### config.mk
export PLATFORM = ihp-sg13g2
export DESIGN_NAME = ctr_mode_sched
export DESIGN_NICKNAME = d
export VERILOG_FILES = /design/src/rtl/ctr_mode_sched_pkg.sv /design/src/rtl/ctr_mode_sched_counter_rollover.sv /design/src/rtl/ctr_mode_sched.sv
export SDC_FILE = /design/constraint.sdc
export NUM_CORES = 1
export LEC_CHECK = 0
export BUFFER_PORTS_ARGS = -buffer_cell sg13g2_buf_4
export CAP_MARGIN = 10
export CORE_MARGIN = 20
export CORE_UTILIZATION = 40
export DETAILED_ROUTE_END_ITERATION = 6
export HOLD_SLACK_MARGIN = 0.1
export PLACE_DENSITY = 0.66
export SKIP_LAST_GASP = 1
export SYNTH_ARGS = -nofsm -noshare
export SYNTH_HDL_FRONTEND = slang
export SYNTH_SLANG_ARGS = --single-unit
### constraint.sdc
create_clock -name CLK -period 2 [get_ports CLK]
set_input_delay 0 -clock CLK [delete_from_list [all_inputs] [get_ports CLK]]
set_output_delay 0 -clock CLK [all_outputs]
set_load 0.02 [all_outputs]
### src/rtl/ctr_mode_sched_pkg.sv
// Shared CryptoCore definitions for the CTR-mode block scheduler:
// default widths, FSM state encodings and counter control bundle.
package ctr_mode_sched_pkg;

  localparam int CC_W     = 64;
  localparam int CC_N     = 2;
  localparam int CC_LEN_W = 16;

  localparam int ST_W = 3;
  localparam logic [ST_W-1:0] ST_IDLE  = 3'd0;
  localparam logic [ST_W-1:0] ST_LOAD  = 3'd1;
  localparam logic [ST_W-1:0] ST_ISSUE = 3'd2;
  localparam logic [ST_W-1:0] ST_WAIT  = 3'd3;
  localparam logic [ST_W-1:0] ST_FIN   = 3'd4;

  typedef struct packed {
    logic load;
    logic en;
  } ctr_ctl_t;

  function automatic logic st_busy(input logic [ST_W-1:0] s);
    return (s == ST_LOAD) || (s == ST_ISSUE) || (s == ST_WAIT);
  endfunction

endpackage

### src/rtl/ctr_mode_sched_counter_rollover.sv
// W-bit counter split into N cascaded segments; a segment advances when
// enabled and every lower segment is all-ones. Contents are not reset.
module counter_rollover #(
  parameter int W = 64,
  parameter int N = 2
) (
  input  logic         CLK,
  input  logic         LOAD,
  input  logic         ENABLE,
  input  logic [W-1:0] DI,
  output logic [W-1:0] DO
);

  localparam int SW = W / N;

  logic [N-1:0][SW-1:0] seg;
  logic [N-1:0]         carry;

  assign carry[0] = ENABLE;
  for (genvar i = 1; i < N; i++) begin : g_carry
    assign carry[i] = ENABLE & (&seg[i-1:0]);
  end

  always_ff @(posedge CLK) begin
    if (LOAD) seg <= DI;
    else begin
      for (int i = 0; i < N; i++)
        if (carry[i]) seg[i] <= seg[i] + 1'b1;
    end
  end

  assign DO = seg;

endmodule

### src/rtl/ctr_mode_sched.sv
// CTR-mode session scheduler: loads an IV into the rollover counter and
// offers NBLK successive counter values to a cipher core, one at a time.
module ctr_mode_sched
  import ctr_mode_sched_pkg::*;
#(
  parameter int W          = CC_W,
  parameter int N          = CC_N,
  parameter int LEN_W      = CC_LEN_W,
  parameter int ALLOW_WRAP = 0
) (
  input  logic             CLK,
  input  logic             RSTn,
  input  logic             START,
  input  logic             ABORT,
  input  logic [W-1:0]     IV,
  input  logic [LEN_W-1:0] NBLK,
  output logic             CORE_VALID,
  input  logic             CORE_READY,
  output logic [W-1:0]     CORE_DATA,
  input  logic             CORE_DONE,
  output logic             BUSY,
  output logic             DONE,
  output logic             ERR,
  output logic [LEN_W-1:0] BLK_IDX
);

  logic [ST_W-1:0]  state, state_nx;
  logic [LEN_W-1:0] rem;
  logic             wrap_pend;
  logic             hs, accept;
  ctr_ctl_t         ctl;

  assign CORE_VALID = (state == ST_ISSUE) && !ABORT;
  assign hs         = CORE_VALID && CORE_READY;
  assign accept     = (state == ST_IDLE) && START && !ABORT;
  assign ctl        = '{load: (state == ST_LOAD), en: hs};

  always_comb begin
    state_nx = state;
    case (state)
      ST_IDLE:  if (accept) state_nx = (NBLK != '0) ? ST_LOAD : ST_FIN;
      ST_LOAD:  state_nx = ST_ISSUE;
      ST_ISSUE: if (hs) state_nx = ST_WAIT;
      ST_WAIT:  if (CORE_DONE) state_nx = (rem == '0 || wrap_pend) ? ST_FIN : ST_ISSUE;
      ST_FIN:   state_nx = ST_IDLE;
      default:  state_nx = ST_IDLE;
    endcase
    if (ABORT && state != ST_IDLE) state_nx = ST_IDLE;
  end

  always_ff @(posedge CLK or negedge RSTn) begin
    if (!RSTn) begin
      state     <= ST_IDLE;
      BUSY      <= 1'b0;
      DONE      <= 1'b0;
      ERR       <= 1'b0;
      BLK_IDX   <= '0;
      rem       <= '0;
      wrap_pend <= 1'b0;
    end else begin
      state <= state_nx;
      BUSY  <= st_busy(state_nx);
      DONE  <= (state_nx == ST_FIN);
      if (accept) begin
        ERR       <= 1'b0;
        BLK_IDX   <= '0;
        rem       <= NBLK;
        wrap_pend <= 1'b0;
      end else if (hs) begin
        BLK_IDX <= BLK_IDX + 1'b1;
        rem     <= rem - 1'b1;
        // all-ones accepted with blocks still owed: the next value would wrap
        if (&CORE_DATA && rem != LEN_W'(1) && ALLOW_WRAP == 0) wrap_pend <= 1'b1;
      end else if (ABORT && state != ST_IDLE) begin
        wrap_pend <= 1'b0;
      end
      if (state == ST_WAIT && state_nx == ST_FIN && wrap_pend) ERR <= 1'b1;
    end
  end

  counter_rollover #(.W(W), .N(N)) u_ctr (
    .CLK    (CLK),
    .LOAD   (ctl.load),
    .ENABLE (ctl.en),
    .DI     (IV),
    .DO     (CORE_DATA)
  );

endmodule

Word-level counts from Yosys, hierarchy flattened
Index checks and enable logic that the tools add are counted. Widths: inputs -> output; s select.

Register bits: 103. Input port bits: 86. Output and inout port bits: 84. Logic and storage cells: 67.

Add/subtract/negate cells: 4. Equality and inequality tests: 9. Muxes and demuxes: 20. Bitwise logic cells: 1. Reduce and logical (&&, ||, !) cells: 24.

Operators with widths (number): $add 32x1->32 const B (2); $mux 16 (4); $mux 32 (2); $mux 64 (1); $reduce_and 64->1 (1); $reduce_and 32->1 (1); $mux 3 (6); $add 16x1->16 const B (1); $logic_not 16->1 (1); $ne 16x1->1 const B (1); $reduce_bool 16->1 (1); $sub 16x1->16 const B (1); $eq 3x2->1 const B (4); $pmux 3 s4 (1); $logic_and 1x1->1 (8); $reduce_bool 2->1 (4); $eq 3x1->1 const B (2); $mux 1 (6); $reduce_bool 3->1 (2); $eq 3x3->1 const B (1); $logic_not 3->1 (1); $logic_or 1x1->1 (3); $ne 3x3->1 const B (1); $reduce_and 2->1 (1); other kinds (2) (2).

Longest topological paths before layout
Gate-level depths: netlist of run 1.

Word-level depth: 10. Gate-level depth with buffers: 9. Depth with buffers taken out: 6.

By module
From an unflattened synthesis of run 1, not the netlist that was laid out.

Cell total of the unflattened synthesis: 765. Area, all modules: 11404.7 µm².

Modules (own cells, without submodules): counter_rollover (instances 1, cells each 484, area an instance 7151.9 µm², sequential area each 3135.3 µm²); ctr_mode_sched (instances 1, cells each 281, area an instance 4252.7 µm², sequential area each 1861.6 µm²).

Least setup slack after synthesis of run 1
Ideal clock, no wire load.

Path type: register to register. Start point: reg u_ctr.seg (netlist bit u_ctr.DO[6]). End point: reg u_ctr.seg (netlist bit u_ctr.DO[61]). Library setup time: 0.128 ns. Arrival time: 1.319 ns. Required time: 1.872 ns. Path slack: 0.553 ns. Cell stages (with the launch flop): 9. Buffers on the path: 2. Period minus slack after synthesis: 1.447 ns. Cell sequence: dfrbpq_1 nand4_1 nor4_2 and4_1 buf_2 buf_4 nand4_1 xor2_1 o21ai_1.

Longest elaborated chain between the ends: 3.

RTL lines: start: declaration (line ctr_mode_sched_counter_rollover.sv:16) `logic [N-1:0][SW-1:0] seg;`; start signal: indexed assignment (line ctr_mode_sched_counter_rollover.sv:28) `if (carry[i]) seg[i] <= seg[i] + 1'b1;`; $reduce_and 32->1 (line ctr_mode_sched_counter_rollover.sv:21) `assign carry[i] = ENABLE & (&seg[i-1:0]);`; $and 1x1->1 (line ctr_mode_sched_counter_rollover.sv:21); $reduce_bool 2->1 (no source line).

No other way between the ends. A chain may end at the register's enable or synchronous reset.

Final worst setup path of run 1
Start point: reg state[0]. End point: reg rem[3].

Longest elaborated chain between the ends: 4. Elaborated cells on any way between the ends: 8. Those cells by class: eq/ne (1); mux (1); reduce/logical (6).

RTL lines: start: declaration (line ctr_mode_sched.sv:27) `logic [ST_W-1:0] state, state_nx;`; start signal: assignment (line ctr_mode_sched.sv:61) `state <= state_nx;`; $eq 3x2->1 or $logic_not 3->1 (tied branches) (line ctr_mode_sched.sv:33, ctr_mode_sched.sv:35); $logic_and 1x1->1 (on tied branches) (line ctr_mode_sched.sv:33, ctr_mode_sched.sv:35); $logic_and 1x1->1 (on tied branches) (line ctr_mode_sched.sv:34, ctr_mode_sched.sv:35); $reduce_bool 2->1 (no source line) or $mux 16 (tied branches); end signal: assignment (line ctr_mode_sched.sv:71) `rem <= rem - 1'b1;`; end: declaration (line ctr_mode_sched.sv:28) `logic [LEN_W-1:0] rem;`.

Parallel ways exist; a longest one is shown, timed or not.

==> flow_results.xml, run 1 <==
<?xml version="1.0" encoding="UTF-8"?>
<metrics>
  <group name="logic_synthesis">
    <metric name="ys_warn_count" unit="">1</metric>
    <metric name="syn_inst" unit="">672</metric>
    <metric name="synth_sequential_area_ratio" unit="%">47.13</metric>
    <metric name="synth.distinct_cells" unit="">34</metric>
    <metric name="synth.ff_latch_count" unit="">102</metric>
    <metric name="post_synth_instance_area" unit="mm²">0.01060</metric>
    <metric name="postSynthAreaPerCell" unit="µm²">15.78</metric>
  </group>
  <group name="setup_path">
    <metric name="cp.depth" unit="">9</metric>
    <metric name="count_of_buffering_cells_on_the_critical_path_with_inverters_included" unit="">4</metric>
    <metric name="ff2ff_setup_slack" unit="ps">220</metric>
    <metric name="worst_path_most_repeated_cell" unit="">buf_1</metric>
    <metric name="cpLargestDelayFamily" unit="">buffers and inverters</metric>
    <metric name="timing.critical_path.slowest_cell_delay" unit="ps">380</metric>
    <metric name="critical_path_class" unit="">flop to flop</metric>
    <metric name="critPathLaunchType" unit="">flop</metric>
    <metric name="type_of_element_capturing_the_critical_path" unit="">flop</metric>
    <metric name="setup.worst_path.start" unit="">state[0]</metric>
    <metric name="reg2reg_depth" unit="">9</metric>
    <metric name="r2r-end" unit="">rem[3]</metric>
    <metric name="worst_ep_arrival_time" unit="ps">1960</metric>
    <metric name="path_cells" unit="">nor3_2 &gt; and3_1 &gt; buf_2 &gt; buf_1 &gt; buf_1 &gt; nor2_1 &gt; o21ai_1 &gt; nand3_1 &gt; dlygate4sd3_1</metric>
    <metric name="regToRegStartpoint" unit="">state[0]</metric>
    <metric name="critPathRequiredTime" unit="ps">2180</metric>
    <metric name="critical_path.slowest_cell" unit="">dlygate4sd3_1</metric>
    <metric name="critical_path_capture_point" unit="">rem[3]</metric>
    <metric name="critPathMaxFanout" unit="">8</metric>
  </group>
  <group name="power_and_ir_drop">
    <metric name="leakagePower" unit="nW">754.3</metric>
    <metric name="peakVddDrop" unit="mV">7.031</metric>
    <metric name="power.total" unit="mW">8.228</metric>
    <metric name="p_per_area" unit="mW/mm²">521.1</metric>
  </group>
  <group name="global_route">
    <metric name="largest_net_degree_at_the_start_of_global_routing" unit="">17</metric>
    <metric name="antenna_violations_before_repair" unit="">0</metric>
    <metric name="first_pass_grt_wire_length" unit="mm">40.54</metric>
    <metric name="globalRouteOverflowTotal" unit="">0</metric>
    <metric name="first_global_vias" unit="">5937</metric>
    <metric name="grt_util_all_layers" unit="%">8.579</metric>
  </group>
  <group name="drt">
    <metric name="post-route-drc-count" unit="">0</metric>
    <metric name="metal4_wirelength" unit="µm">484</metric>
    <metric name="drt_first_iter_violations" unit="">194</metric>
    <metric name="total_number_of_vias" unit="">5665</metric>
    <metric name="drt-total-wl" unit="mm">26.37</metric>
    <metric name="wl_metal2" unit="mm">14.39</metric>
    <metric name="metal3_wirelength" unit="mm">11.50</metric>
    <metric name="first_pass_iters" unit="">4</metric>
    <metric name="routed_wire_length_per_instance" unit="µm">25.52</metric>
    <metric name="routed_via_count_divided_by_cell_count" unit="">5.484</metric>
    <metric name="drt.antenna.violating_nets" unit="">0</metric>
  </group>
  <group name="die">
    <metric name="die_y" unit="µm">202.8</metric>
    <metric name="design.core.area" unit="mm²">0.02576</metric>
    <metric name="design.die.area" unit="mm²">0.04113</metric>
    <metric name="num_io_pins" unit="">170</metric>
    <metric name="fp.dieW" unit="µm">202.8</metric>
    <metric name="initial_standard_cell_utilization_of_the_core" unit="%">41.17</metric>
    <metric name="tapcell.inserted" unit="">0</metric>
    <metric name="rows" unit="">42</metric>
  </group>
  <group name="cts">
    <metric name="maximum_clock_insertion_buffer_count" unit="">2</metric>
    <metric name="clk_root_buffer_cell" unit="">buf_8</metric>
    <metric name="clock_tree_from_tritoncts" unit="">built</metric>
    <metric name="clkLatencyLatePin" unit="ps">310</metric>
    <metric name="cts_inserted_buffers" unit="">17</metric>
    <metric name="cts_repair_resize_count" unit="">0</metric>
    <metric name="deepest_level_of_the_cts_h_tree" unit="">4</metric>
    <metric name="cts.sinks" unit="">102</metric>
    <metric name="clk_transition_reported_paths" unit="ps">30</metric>
  </group>
  <group name="timing">
    <metric name="slew-limit-headroom" unit="%">86.32</metric>
    <metric name="setup-tns-final" unit="ps">0</metric>
    <metric name="final_hold_viol_count" unit="">0</metric>
    <metric name="clock-skew-final" unit="ps">19.42</metric>
    <metric name="worst_slew_pin_slew" unit="ps">343.0</metric>
    <metric name="crit_share_post_route" unit="%">88.87</metric>
    <metric name="fin_crit" unit="ps">1777</metric>
    <metric name="setup_repair_after_global_routing_missed_its_margin" unit="">false</metric>
    <metric name="max_freq" unit="MHz">562.6</metric>
    <metric name="drv_slew" unit="">0</metric>
    <metric name="pins_over_their_fanout_limit" unit="">1</metric>
    <metric name="setup_viol" unit="">0</metric>
  </group>
  <group name="cells_and_area">
    <metric name="final_net_count" unit="">1111</metric>
    <metric name="flow.area_growth_from_synthesis" unit="%">48.92</metric>
    <metric name="antenna_cells_inserted" unit="">0</metric>
    <metric name="post_route_cells_drive_above_1_share" unit="%">21.10</metric>
  </group>
  <group name="outcome">
    <metric name="run_status" unit="">finished, violations left</metric>
    <metric name="violations" unit="">fanout limit</metric>
  </group>
  <group name="place">
    <metric name="portBuffers" unit="">169</metric>
    <metric name="place_congestion" unit="">0.5631</metric>
    <metric name="hpwl" unit="mm">21.08</metric>
  </group>
  <group name="hold_path">
    <metric name="worst_hold_path_type" unit="">input port to flop</metric>
  </group>
  <group name="flow_run">
    <metric name="drv.max_cap_violation_count" unit="">0</metric>
  </group>
</metrics>
==> worst min-delay path: stages <==
cell and delay, ps:
buf_4 60, nand4_1 110, nor3_1 80, xnor2_1 90, o21ai_1 50
==> timing repair <==
action | CTS | global route
setup buffers | 0 | 1
setup endpoints to repair | 0 | 1
endpoints found under the hold margin | 102 | 0
hold buffers | 86 | 0
==> final cells by class <==
class	count	area, µm²
multi-input combinational	496	5062
tie	64	464.5
sequential	102	4997
fill	1314	9967
clock inverter	10	54.43
timing repair buffer	312	4289
clock buffer	17	749.3
inverter	32	174.2
==> registers in the layout, summed over array words and instances (netlist names) <==
| signal | cells |
|---|---|
| BUSY | 1 |
| wrap_pend | 1 |
| DONE | 1 |
| u_ctr.DO | 64 |
| rem | 16 |
| BLK_IDX | 16 |
| ERR | 1 |
| state | 2 |
==> cell usage after synthesis <==
master	count	area (µm²)
dfrbpq_1	102	4997
nand2_1	91	660.4
o21ai_1	69	626.0
nor2_1	58	420.9
xnor2_1	45	653.2
a21oi_1	32	290.3
inv_1	32	174.2
nand3_1	31	281.2
nand4_1	27	293.9
buf_1	26	188.7
xor2_1	23	333.8
nor3_1	21	190.5
nor4_2	15	326.6
nor4_1	13	141.5
and2_1	10	90.72
and4_1	9	130.6
a22oi_1	8	86.79
buf_2	8	72.58
nor2b_1	8	72.58
buf_4	7	101.6
or2_1	7	63.50
mux2_1	5	90.72
or4_1	5	72.58
and3_1	4	50.80
a221oi_1	3	43.55
nand2b_1	3	27.22
nor2_2	2	21.77
nor3_2	2	32.66
a21o_1	1	12.70
nand2_2	1	10.89
nor2b_2	1	12.70
or2_2	1	10.89
or3_1	1	12.70
tiehi	1	7.258
==> where the power goes <==
part	total, mW	switching (mW)	internal [mW]
Sequential	4.22	0.548	3.67
Combinational	2.17	1.05	1.12
Clock	1.84	0.625	1.21
Total	8.23	2.22	6.00
==> cells by family (layout without fill, tap and decap cells) <==
group,Yosys count,after routing,share of synthesized area [%]
flip-flops,102,102,47.13
multiplexers,5,5,0.8556
XOR/XNOR,68,68,9.309
AND/OR/NAND/NOR,310,310,27.58
buffers and inverters,73,371,5.065
AO/OA/AOI/OAI,113,113,9.991
other,1,64,0.06845
==> metrics by stage <==
| step | setup WS [ps] | hold slack [ps] | cells | instance area, µm² | utilization, % |
|---|---|---|---|---|---|
| after CTS | 96.41 | 105.9 | 1032 | 15780 | 61.28 |
| after global routing | 76.68 | 144.6 | 1033 | 15790 | 61.31 |
| after detailed placement | 286.7 | 163.8 | 919 | 13580 | 52.71 |
| after floorplan | 552.8 | 95.57 | 735 | 11060 | - |
| final | 222.7 | 121.4 | 1033 | 15790 | 61.31 |
| after global placement | 302.4 | 163.0 | 919 | 13580 | 52.71 |
==> worst min-delay path by stage <==
| stage | slack, ps | endpoint | start | depth (start not counted) |
|---|---|---|---|---|
| after floorplan | 100 | BLK_IDX[0] | RSTn | 0 |
| after global placement | 160 | u_ctr.DO[37] | IV[37] | 3 |
| after detailed placement | 160 | u_ctr.DO[59] | IV[59] | 3 |
| after CTS | 110 | rem[7] | CORE_READY | 5 |
| after global routing | 140 | rem[7] | CORE_READY | 5 |
| final | 120 | rem[7] | CORE_READY | 5 |
==> layout by cell type (no fill, tap or decap) <==
cell type	n
nand3_1	31
nor2b_1	8
xnor2_1	45
nor4_2	15
dfrbpq_1	102
or4_1	5
nor2_2	2
or2_1	7
and2_1	10
and4_1	9
mux2_1	5
buf_8	1
nor3_1	21
buf_2	10
or2_2	1
a21oi_1	32
buf_16	16
a221oi_1	3
nor4_1	13
and3_1	4
nand4_1	27
nand2_1	91
buf_1	47
o21ai_1	69
xor2_1	23
nor3_2	2
buf_4	169
inv_1	42
nor2b_2	1
a22oi_1	8
a21o_1	1
or3_1	1
dlygate4sd3_1	86
nand2_2	1
tiehi	64
nor2_1	58
nand2b_1	3
==> layer usage <==
metal	up-vias	global-route usage, %	share of wire (%)
Metal2	2538	21.80	55
Metal1	3048	-	-
Metal3	79	13.42	44
Metal5	-	0	0
Metal4	0	0	1.8
Power figures use the tool's default switching activity.
==> run 2, diff against run 1 <==
Settings changed: PLACE_DENSITY 0.66 to 0.69.
Clock period 2 ns to 1.4 ns, I/O delays scaled along.
==> run 2 against run 1 <==
Against the previous run:
- the run ends with fanout limit, setup timing unresolved
- largest cell class unchanged
- first-iteration DRC count grew 46%
- fmax rose by 27%
- critical path depth did not move
- count of clock-buffer cells in the layout increased by 4
==> flow_results.xml, run 2 (synthesis gave the netlist of run 1 again) <==
<?xml version="1.0" encoding="UTF-8"?>
<metrics>
  <group name="power_and_ir_drop">
    <metric name="leakagePower" unit="nW">696.9</metric>
    <metric name="peakVddDrop" unit="mV">8.103</metric>
    <metric name="p_per_area" unit="mW/mm²">723.6</metric>
  </group>
  <group name="cells_and_area">
    <metric name="filler_cell_count" unit="">1299</metric>
    <metric name="layout.cells.most_common" unit="">buf_4</metric>
    <metric name="final_net_count" unit="">1202</metric>
    <metric name="final_cell_mix" unit="">buf_4 (181), buf_1 (117), nand2_1 (90), dfrbpq_1 (88), dlygate4sd3_1 (84)</metric>
    <metric name="post_route_cells_drive_above_1_share" unit="%">24.29</metric>
    <metric name="largest_register_ff_count" unit="">64</metric>
    <metric name="antenna_cells_inserted" unit="">0</metric>
    <metric name="flow.area_growth_from_synthesis" unit="%">58.33</metric>
  </group>
  <group name="hold_path">
    <metric name="worst_min_path_start" unit="">START</metric>
    <metric name="worst_hold_path_type" unit="">input port to flop</metric>
    <metric name="timing.hold.worst_path_depth" unit="">4</metric>
  </group>
  <group name="die">
    <metric name="fp.dieW" unit="µm">202.8</metric>
    <metric name="design.die.area" unit="mm²">0.04113</metric>
    <metric name="tapcell.inserted" unit="">0</metric>
    <metric name="rows" unit="">42</metric>
    <metric name="design.core.area" unit="mm²">0.02576</metric>
    <metric name="num_io_pins" unit="">170</metric>
    <metric name="initial_standard_cell_utilization_of_the_core" unit="%">41.17</metric>
    <metric name="die_y" unit="µm">202.8</metric>
  </group>
  <group name="timing">
    <metric name="setup_viol" unit="">1</metric>
    <metric name="max_freq" unit="MHz">712.4</metric>
    <metric name="pins_over_their_fanout_limit" unit="">1</metric>
    <metric name="drv_slew" unit="">0</metric>
    <metric name="clock-skew-final" unit="ps">5.234</metric>
    <metric name="setup_repair_after_global_routing_missed_its_margin" unit="">true</metric>
    <metric name="crit_share_post_route" unit="%">100.3</metric>
    <metric name="fin_crit" unit="ps">1404</metric>
    <metric name="fin_worst_hold_slack" unit="ps">183.0</metric>
    <metric name="slew-limit-headroom" unit="%">90.03</metric>
    <metric name="final_hold_viol_count" unit="">0</metric>
    <metric name="worst_slew_pin_slew" unit="ps">250.0</metric>
    <metric name="postLayoutSetupSlackWorst" unit="ps">-3.704</metric>
  </group>
  <group name="setup_path">
    <metric name="critPathMaxFanout" unit="">7</metric>
    <metric name="worst_ep_arrival_time" unit="ps">1590</metric>
    <metric name="critPathRequiredTime" unit="ps">1580</metric>
    <metric name="setup.worst_path.start" unit="">state[0]</metric>
    <metric name="critical_path_class" unit="">flop to flop</metric>
    <metric name="type_of_element_capturing_the_critical_path" unit="">flop</metric>
    <metric name="regToRegStartpoint" unit="">state[0]</metric>
    <metric name="reg2reg_depth" unit="">9</metric>
    <metric name="critPathLaunchType" unit="">flop</metric>
  </group>
  <group name="cts">
    <metric name="deepest_level_of_the_cts_h_tree" unit="">4</metric>
    <metric name="cts.sinks" unit="">102</metric>
    <metric name="clk_transition_reported_paths" unit="ps">30</metric>
    <metric name="clkLatencyLatePin" unit="ps">300</metric>
    <metric name="cts_inserted_buffers" unit="">17</metric>
    <metric name="clk_root_buffer_cell" unit="">buf_8</metric>
    <metric name="clock_tree_from_tritoncts" unit="">built</metric>
    <metric name="maximum_clock_insertion_buffer_count" unit="">2</metric>
  </group>
  <group name="drt">
    <metric name="first_pass_iters" unit="">4</metric>
    <metric name="total_number_of_vias" unit="">6011</metric>
    <metric name="drt.antenna.violating_nets" unit="">0</metric>
    <metric name="routed_wire_length_per_instance" unit="µm">23.77</metric>
    <metric name="drt-total-wl" unit="mm">26.81</metric>
    <metric name="routed_via_count_divided_by_cell_count" unit="">5.329</metric>
    <metric name="post-route-drc-count" unit="">0</metric>
    <metric name="drt_first_iter_violations" unit="">283</metric>
  </group>
  <group name="place">
    <metric name="place_congestion" unit="">0.5738</metric>
    <metric name="portBuffers" unit="">169</metric>
    <metric name="dp_worst_setup_slack" unit="ps">6.351</metric>
    <metric name="hpwl" unit="mm">20.94</metric>
  </group>
  <group name="outcome">
    <metric name="violations" unit="">fanout limit, setup timing</metric>
    <metric name="run_status" unit="">finished, violations left</metric>
  </group>
  <group name="global_route">
    <metric name="first_pass_grt_wire_length" unit="mm">40.98</metric>
    <metric name="globalRouteOverflowTotal" unit="">0</metric>
    <metric name="grt_util_all_layers" unit="%">8.619</metric>
    <metric name="antenna_violations_before_repair" unit="">0</metric>
    <metric name="first_global_vias" unit="">6157</metric>
    <metric name="largest_net_degree_at_the_start_of_global_routing" unit="">17</metric>
  </group>
  <group name="flow_run">
    <metric name="drv.max_cap_violation_count" unit="">0</metric>
  </group>
</metrics>
-- run 2: cell types whose count changed in the layout (fill, tap and decap cells not counted), sizes merged --
cell / previous run / this run
buf: 243 / 340
dlygate4sd3: 86 / 84
-- run 2: cell type report --
cell class | instances | area, µm² | area share, %
multi-input cells | 496 | 5155 | 30.70
repair buffers | 403 | 5140 | 30.62
flip-flops and latches | 102 | 5022 | 29.91
clock buffers | 21 | 778.4 | 4.636
tie cells | 64 | 464.5 | 2.767
inverters | 32 | 174.2 | 1.038
clock inverters | 10 | 54.43 | 0.3242
-- run 2: final timing paths --
| kind | endpoint | slack [ps] |
|---|---|---|
| min | wrap_pend | 180 |
| max | u_ctr.DO[42] | -4 |
| max in group asynchronous | rem[13] | 810 |
| max reg2reg | u_ctr.DO[42] | -4 |
| min reg2reg | ERR | 310 |
| min in group asynchronous | rem[12] | 290 |
-- run 2: repair_timing --
action,CTS,global route
pin swaps,2,18
gates resized for setup,1,25
endpoints found under the hold margin,100,0
setup buffers,1,12
hold buffers,84,0
setup endpoints to repair,4,50
-- run 2: through the flow --
| stage | cell area, µm² | power [mW] | setup TNS [ps] | cells | util (%) |
|---|---|---|---|---|---|
| floorplan | 11090 | 7.374 | -5.569 | 735 | - |
| global placement | 14330 | 9.303 | 0 | 1000 | 55.64 |
| detailed placement | 14330 | 9.336 | 0 | 1000 | 55.64 |
| CTS | 16550 | 12.19 | -6.929 | 1116 | 64.24 |
| global route | 16790 | 12.73 | -1094 | 1128 | 65.18 |
| finish | 16790 | 12.15 | -3.704 | 1128 | 65.18 |
-- run 2: per-layer routing --
metal	part of all wire, %	wire, µm	global-route usage (%)
Metal3	44	11870	13.88
Metal2	54	14420	21.25
Metal5	0.022	6	0
Metal4	1.9	512	0.1498
-- run 2: power by group --
part	total [mW]	switching (mW)	internal [mW]
sequential	5.69	0.426	5.27
combinational	3.80	1.96	1.83
clock	2.66	0.892	1.76
-- run 2: worst max-delay path, stage by stage (launching register included) --
cell and delay (ps):
dfrbpq_1 190, nor3_2 120, and3_2 190, buf_8 90
nand4_1 120, buf_4 120, buf_1 80, nor4_1 170
xnor2_1 140, o21ai_1 70
==> run 3, diff against run 2 <==
Settings changed: CORE_UTILIZATION 40 to 35, PLACE_DENSITY 0.69 to 0.62.
==> run 3 against run 2 <==
Against the previous run:
- the run still ends with fanout limit, setup timing unresolved
- count of clock-buffer cells in the layout did not move
- largest power group unchanged
- total power shrank 0.11%
- utilization is 7.5 points lower
- sequential share of layout area down 0.43 points
- first-iteration DRC count down 24%
- final area grew 1.5%
- critical endpoint is now u_ctr.DO[40]
==> flow_results.xml, run 3 (synthesis gave the netlist of run 1 again) <==
<?xml version="1.0" encoding="UTF-8"?>
<metrics>
  <group name="cts">
    <metric name="deepest_level_of_the_cts_h_tree" unit="">4</metric>
    <metric name="maximum_clock_insertion_buffer_count" unit="">2</metric>
    <metric name="cts_inserted_buffers" unit="">17</metric>
    <metric name="clkLatencyLatePin" unit="ps">310</metric>
    <metric name="clk_transition_reported_paths" unit="ps">30</metric>
    <metric name="clk_root_buffer_cell" unit="">buf_8</metric>
    <metric name="clock_tree_from_tritoncts" unit="">built</metric>
    <metric name="cts.sinks" unit="">102</metric>
  </group>
  <group name="global_route">
    <metric name="use_metal4" unit="%">0.05846</metric>
    <metric name="first_global_vias" unit="">6138</metric>
    <metric name="busiest_layer" unit="">Metal2</metric>
    <metric name="grt_util_all_layers" unit="%">7.899</metric>
    <metric name="globalRouteOverflowTotal" unit="">0</metric>
    <metric name="antenna_violations_before_repair" unit="">0</metric>
    <metric name="globalRoutemetal3Util" unit="%">12.40</metric>
    <metric name="first_pass_grt_wire_length" unit="mm">40.87</metric>
    <metric name="largest_net_degree_at_the_start_of_global_routing" unit="">17</metric>
    <metric name="metal2_track_usage_gr" unit="%">19.98</metric>
  </group>
  <group name="drt">
    <metric name="wl_metal2" unit="mm">14.97</metric>
    <metric name="metal4_wirelength" unit="µm">448</metric>
    <metric name="first_pass_iters" unit="">5</metric>
    <metric name="post-route-drc-count" unit="">0</metric>
    <metric name="total_number_of_vias" unit="">5986</metric>
    <metric name="metal3_wirelength" unit="mm">11.91</metric>
    <metric name="routed_wire_length_per_instance" unit="µm">23.74</metric>
    <metric name="drt-total-wl" unit="mm">27.35</metric>
    <metric name="drt.antenna.violating_nets" unit="">0</metric>
    <metric name="routed_via_count_divided_by_cell_count" unit="">5.196</metric>
    <metric name="drt_first_iter_violations" unit="">214</metric>
  </group>
  <group name="cells_and_area">
    <metric name="final-seq-area" unit="mm²">0.005022</metric>
    <metric name="multi_input_comb_area" unit="mm²">0.005149</metric>
    <metric name="final_cell_count_no_fill" unit="">1152</metric>
    <metric name="filler_cell_count" unit="">1608</metric>
    <metric name="final_cell_mix" unit="">buf_4 (177), buf_1 (142), nand2_1 (91), dfrbpq_1 (88), dlygate4sd3_1 (84)</metric>
    <metric name="antenna_cells_inserted" unit="">0</metric>
    <metric name="flow.area_growth_from_synthesis" unit="%">60.66</metric>
    <metric name="post_route_cells_drive_above_1_share" unit="%">23.61</metric>
    <metric name="largest_register_ff_count" unit="">64</metric>
    <metric name="layout.cells.most_common" unit="">buf_4</metric>
    <metric name="final_net_count" unit="">1226</metric>
  </group>
  <group name="timing">
    <metric name="setup_repair_after_global_routing_missed_its_margin" unit="">true</metric>
    <metric name="max_freq" unit="MHz">684.3</metric>
    <metric name="drv_slew" unit="">0</metric>
    <metric name="crit_share_post_route" unit="%">104.4</metric>
    <metric name="postLayoutSetupSlackWorst" unit="ps">-61.29</metric>
    <metric name="slew-limit-headroom" unit="%">88.47</metric>
    <metric name="worst_slew_pin_slew" unit="ps">289.0</metric>
    <metric name="fin_crit" unit="ps">1461</metric>
    <metric name="setup_viol" unit="">15</metric>
    <metric name="final_hold_viol_count" unit="">0</metric>
    <metric name="pins_over_their_fanout_limit" unit="">1</metric>
    <metric name="clock-skew-final" unit="ps">15.75</metric>
    <metric name="fin_worst_hold_slack" unit="ps">154.9</metric>
  </group>
  <group name="setup_path">
    <metric name="critPathRequiredTime" unit="ps">1590</metric>
    <metric name="critical_path.slowest_cell" unit="">nor4_2</metric>
    <metric name="timing.critical_path.slowest_cell_delay" unit="ps">200</metric>
    <metric name="count_of_buffering_cells_on_the_critical_path_with_inverters_included" unit="">3</metric>
    <metric name="regToRegStartpoint" unit="">u_ctr.DO[14]</metric>
    <metric name="reg2reg_depth" unit="">9</metric>
    <metric name="critical_path_class" unit="">flop to flop</metric>
    <metric name="r2r-end" unit="">u_ctr.DO[40]</metric>
    <metric name="cpLargestDelayFamily" unit="">simple AND/OR/NAND/NOR gates</metric>
    <metric name="type_of_element_capturing_the_critical_path" unit="">flop</metric>
    <metric name="path_cells" unit="">nand4_1 &gt; nor4_2 &gt; buf_1 &gt; nand4_1 &gt; buf_4 &gt; buf_1 &gt; nor4_1 &gt; xnor2_1 &gt; o21ai_1</metric>
    <metric name="critPathMaxFanout" unit="">5</metric>
    <metric name="worst_ep_arrival_time" unit="ps">1650</metric>
    <metric name="critPathLaunchType" unit="">flop</metric>
    <metric name="ff2ff_setup_slack" unit="ps">-60</metric>
  </group>
  <group name="power_and_ir_drop">
    <metric name="p_per_area" unit="mW/mm²">712.3</metric>
    <metric name="power_report.internal_total" unit="mW">8.862</metric>
    <metric name="seq_power_share" unit="%">47.0</metric>
    <metric name="power.share.switching" unit="%">26.96</metric>
    <metric name="peakVddDrop" unit="mV">9.799</metric>
    <metric name="total_switching_power" unit="mW">3.271</metric>
    <metric name="power.combinational.fraction" unit="%">31.0</metric>
    <metric name="clkPwrFrac" unit="%">22.0</metric>
    <metric name="leakagePower" unit="nW">917.7</metric>
    <metric name="power.total" unit="mW">12.13</metric>
  </group>
  <group name="hold_path">
    <metric name="worst_hold_path_type" unit="">input port to flop</metric>
    <metric name="timing.hold.worst_path_depth" unit="">6</metric>
    <metric name="worst_min_path_start" unit="">START</metric>
    <metric name="holdPathEnd" unit="">BLK_IDX[12]</metric>
  </group>
  <group name="die">
    <metric name="design.die.area" unit="mm²">0.04582</metric>
    <metric name="rows" unit="">45</metric>
    <metric name="design.core.area" unit="mm²">0.02956</metric>
    <metric name="initial_standard_cell_utilization_of_the_core" unit="%">35.87</metric>
    <metric name="fp.dieW" unit="µm">214.1</metric>
    <metric name="num_io_pins" unit="">170</metric>
    <metric name="tapcell.inserted" unit="">0</metric>
    <metric name="die_y" unit="µm">214.1</metric>
  </group>
  <group name="outcome">
    <metric name="run_status" unit="">finished, violations left</metric>
    <metric name="violations" unit="">fanout limit, setup timing</metric>
  </group>
  <group name="place">
    <metric name="hpwl" unit="mm">21.48</metric>
    <metric name="portBuffers" unit="">169</metric>
    <metric name="place_congestion" unit="">0.5360</metric>
    <metric name="place_inst" unit="">1009</metric>
  </group>
  <group name="flow_run">
    <metric name="drv.max_cap_violation_count" unit="">0</metric>
  </group>
</metrics>
-- run 3: cell types whose count changed in the layout (fill, tap and decap cells not counted), sizes merged --
cell / change
buf: +24
-- run 3: area by class of cell --
type,count,share of cell area [%]
clock inverters,10,0.3195
repair buffers,427,31.65
clock buffers,21,4.569
inverters,32,1.022
tie cells,64,2.727
flip-flops and latches,102,29.48
multi-input cells,496,30.23
-- run 3: worst register-to-register path: cells and delay by family, from the launching register on --
| kind | cells | stage delay (ps) |
|---|---|---|
| AOI/OAI and AO/OA | 1 | 60 |
| DFF | 1 | 180 |
| and+or+nand+nor | 4 | 670 |
| xor gates and xnor gates | 1 | 130 |
| buffers and inverters | 3 | 330 |
-- run 3: how the worst max path moves through the flow --
stage	startpoint	endpoint	slack (ps)	cells after the start
after CTS	u_ctr.DO[14]	u_ctr.DO[50]	-30	9
after floorplan	u_ctr.DO[0]	u_ctr.DO[61]	-6	8
after global routing	u_ctr.DO[37]	wrap_pend	-120	6
after global placement	u_ctr.DO[15]	u_ctr.DO[30]	10	7
final	u_ctr.DO[14]	u_ctr.DO[40]	-60	9
after detailed placement	u_ctr.DO[15]	u_ctr.DO[30]	-20	7
-- run 3: per-stage QoR --
step	instance area, µm²	util, %	TNS, ps	worst slack (ps)
after floorplan	11090	-	-5.569	-5.569
after global placement	14420	48.80	0	13.33
after detailed placement	14420	48.80	-42.88	-24.43
after CTS	16660	56.37	-133.8	-25.33
after global routing	17040	57.64	-2153	-116.5
final	17040	57.64	-368.7	-61.29
-- run 3: routing by layer --
metal	up-vias	share of wire, %
Metal1	3289	-
Metal2	2590	55
Metal3	101	44
Metal4	6	1.6
Metal5	-	0.088
-- run 3: power groups by stage --
stage	sequential (mW)	combinational, mW	clock, mW
finish	5.70	3.76	2.67
floorplan	6.31	1.07	0
detailed placement	5.74	3.59	0
global route	5.79	4.11	2.85
CTS	5.70	3.76	2.75
global placement	5.73	3.58	0
-- run 3: repair_timing --
item	CTS	global route
hold buffers	84	0
pin swaps	4	22
setup endpoints to repair	16	48
setup buffers	2	26
endpoints found under the hold margin	92	0
resized for setup	3	29
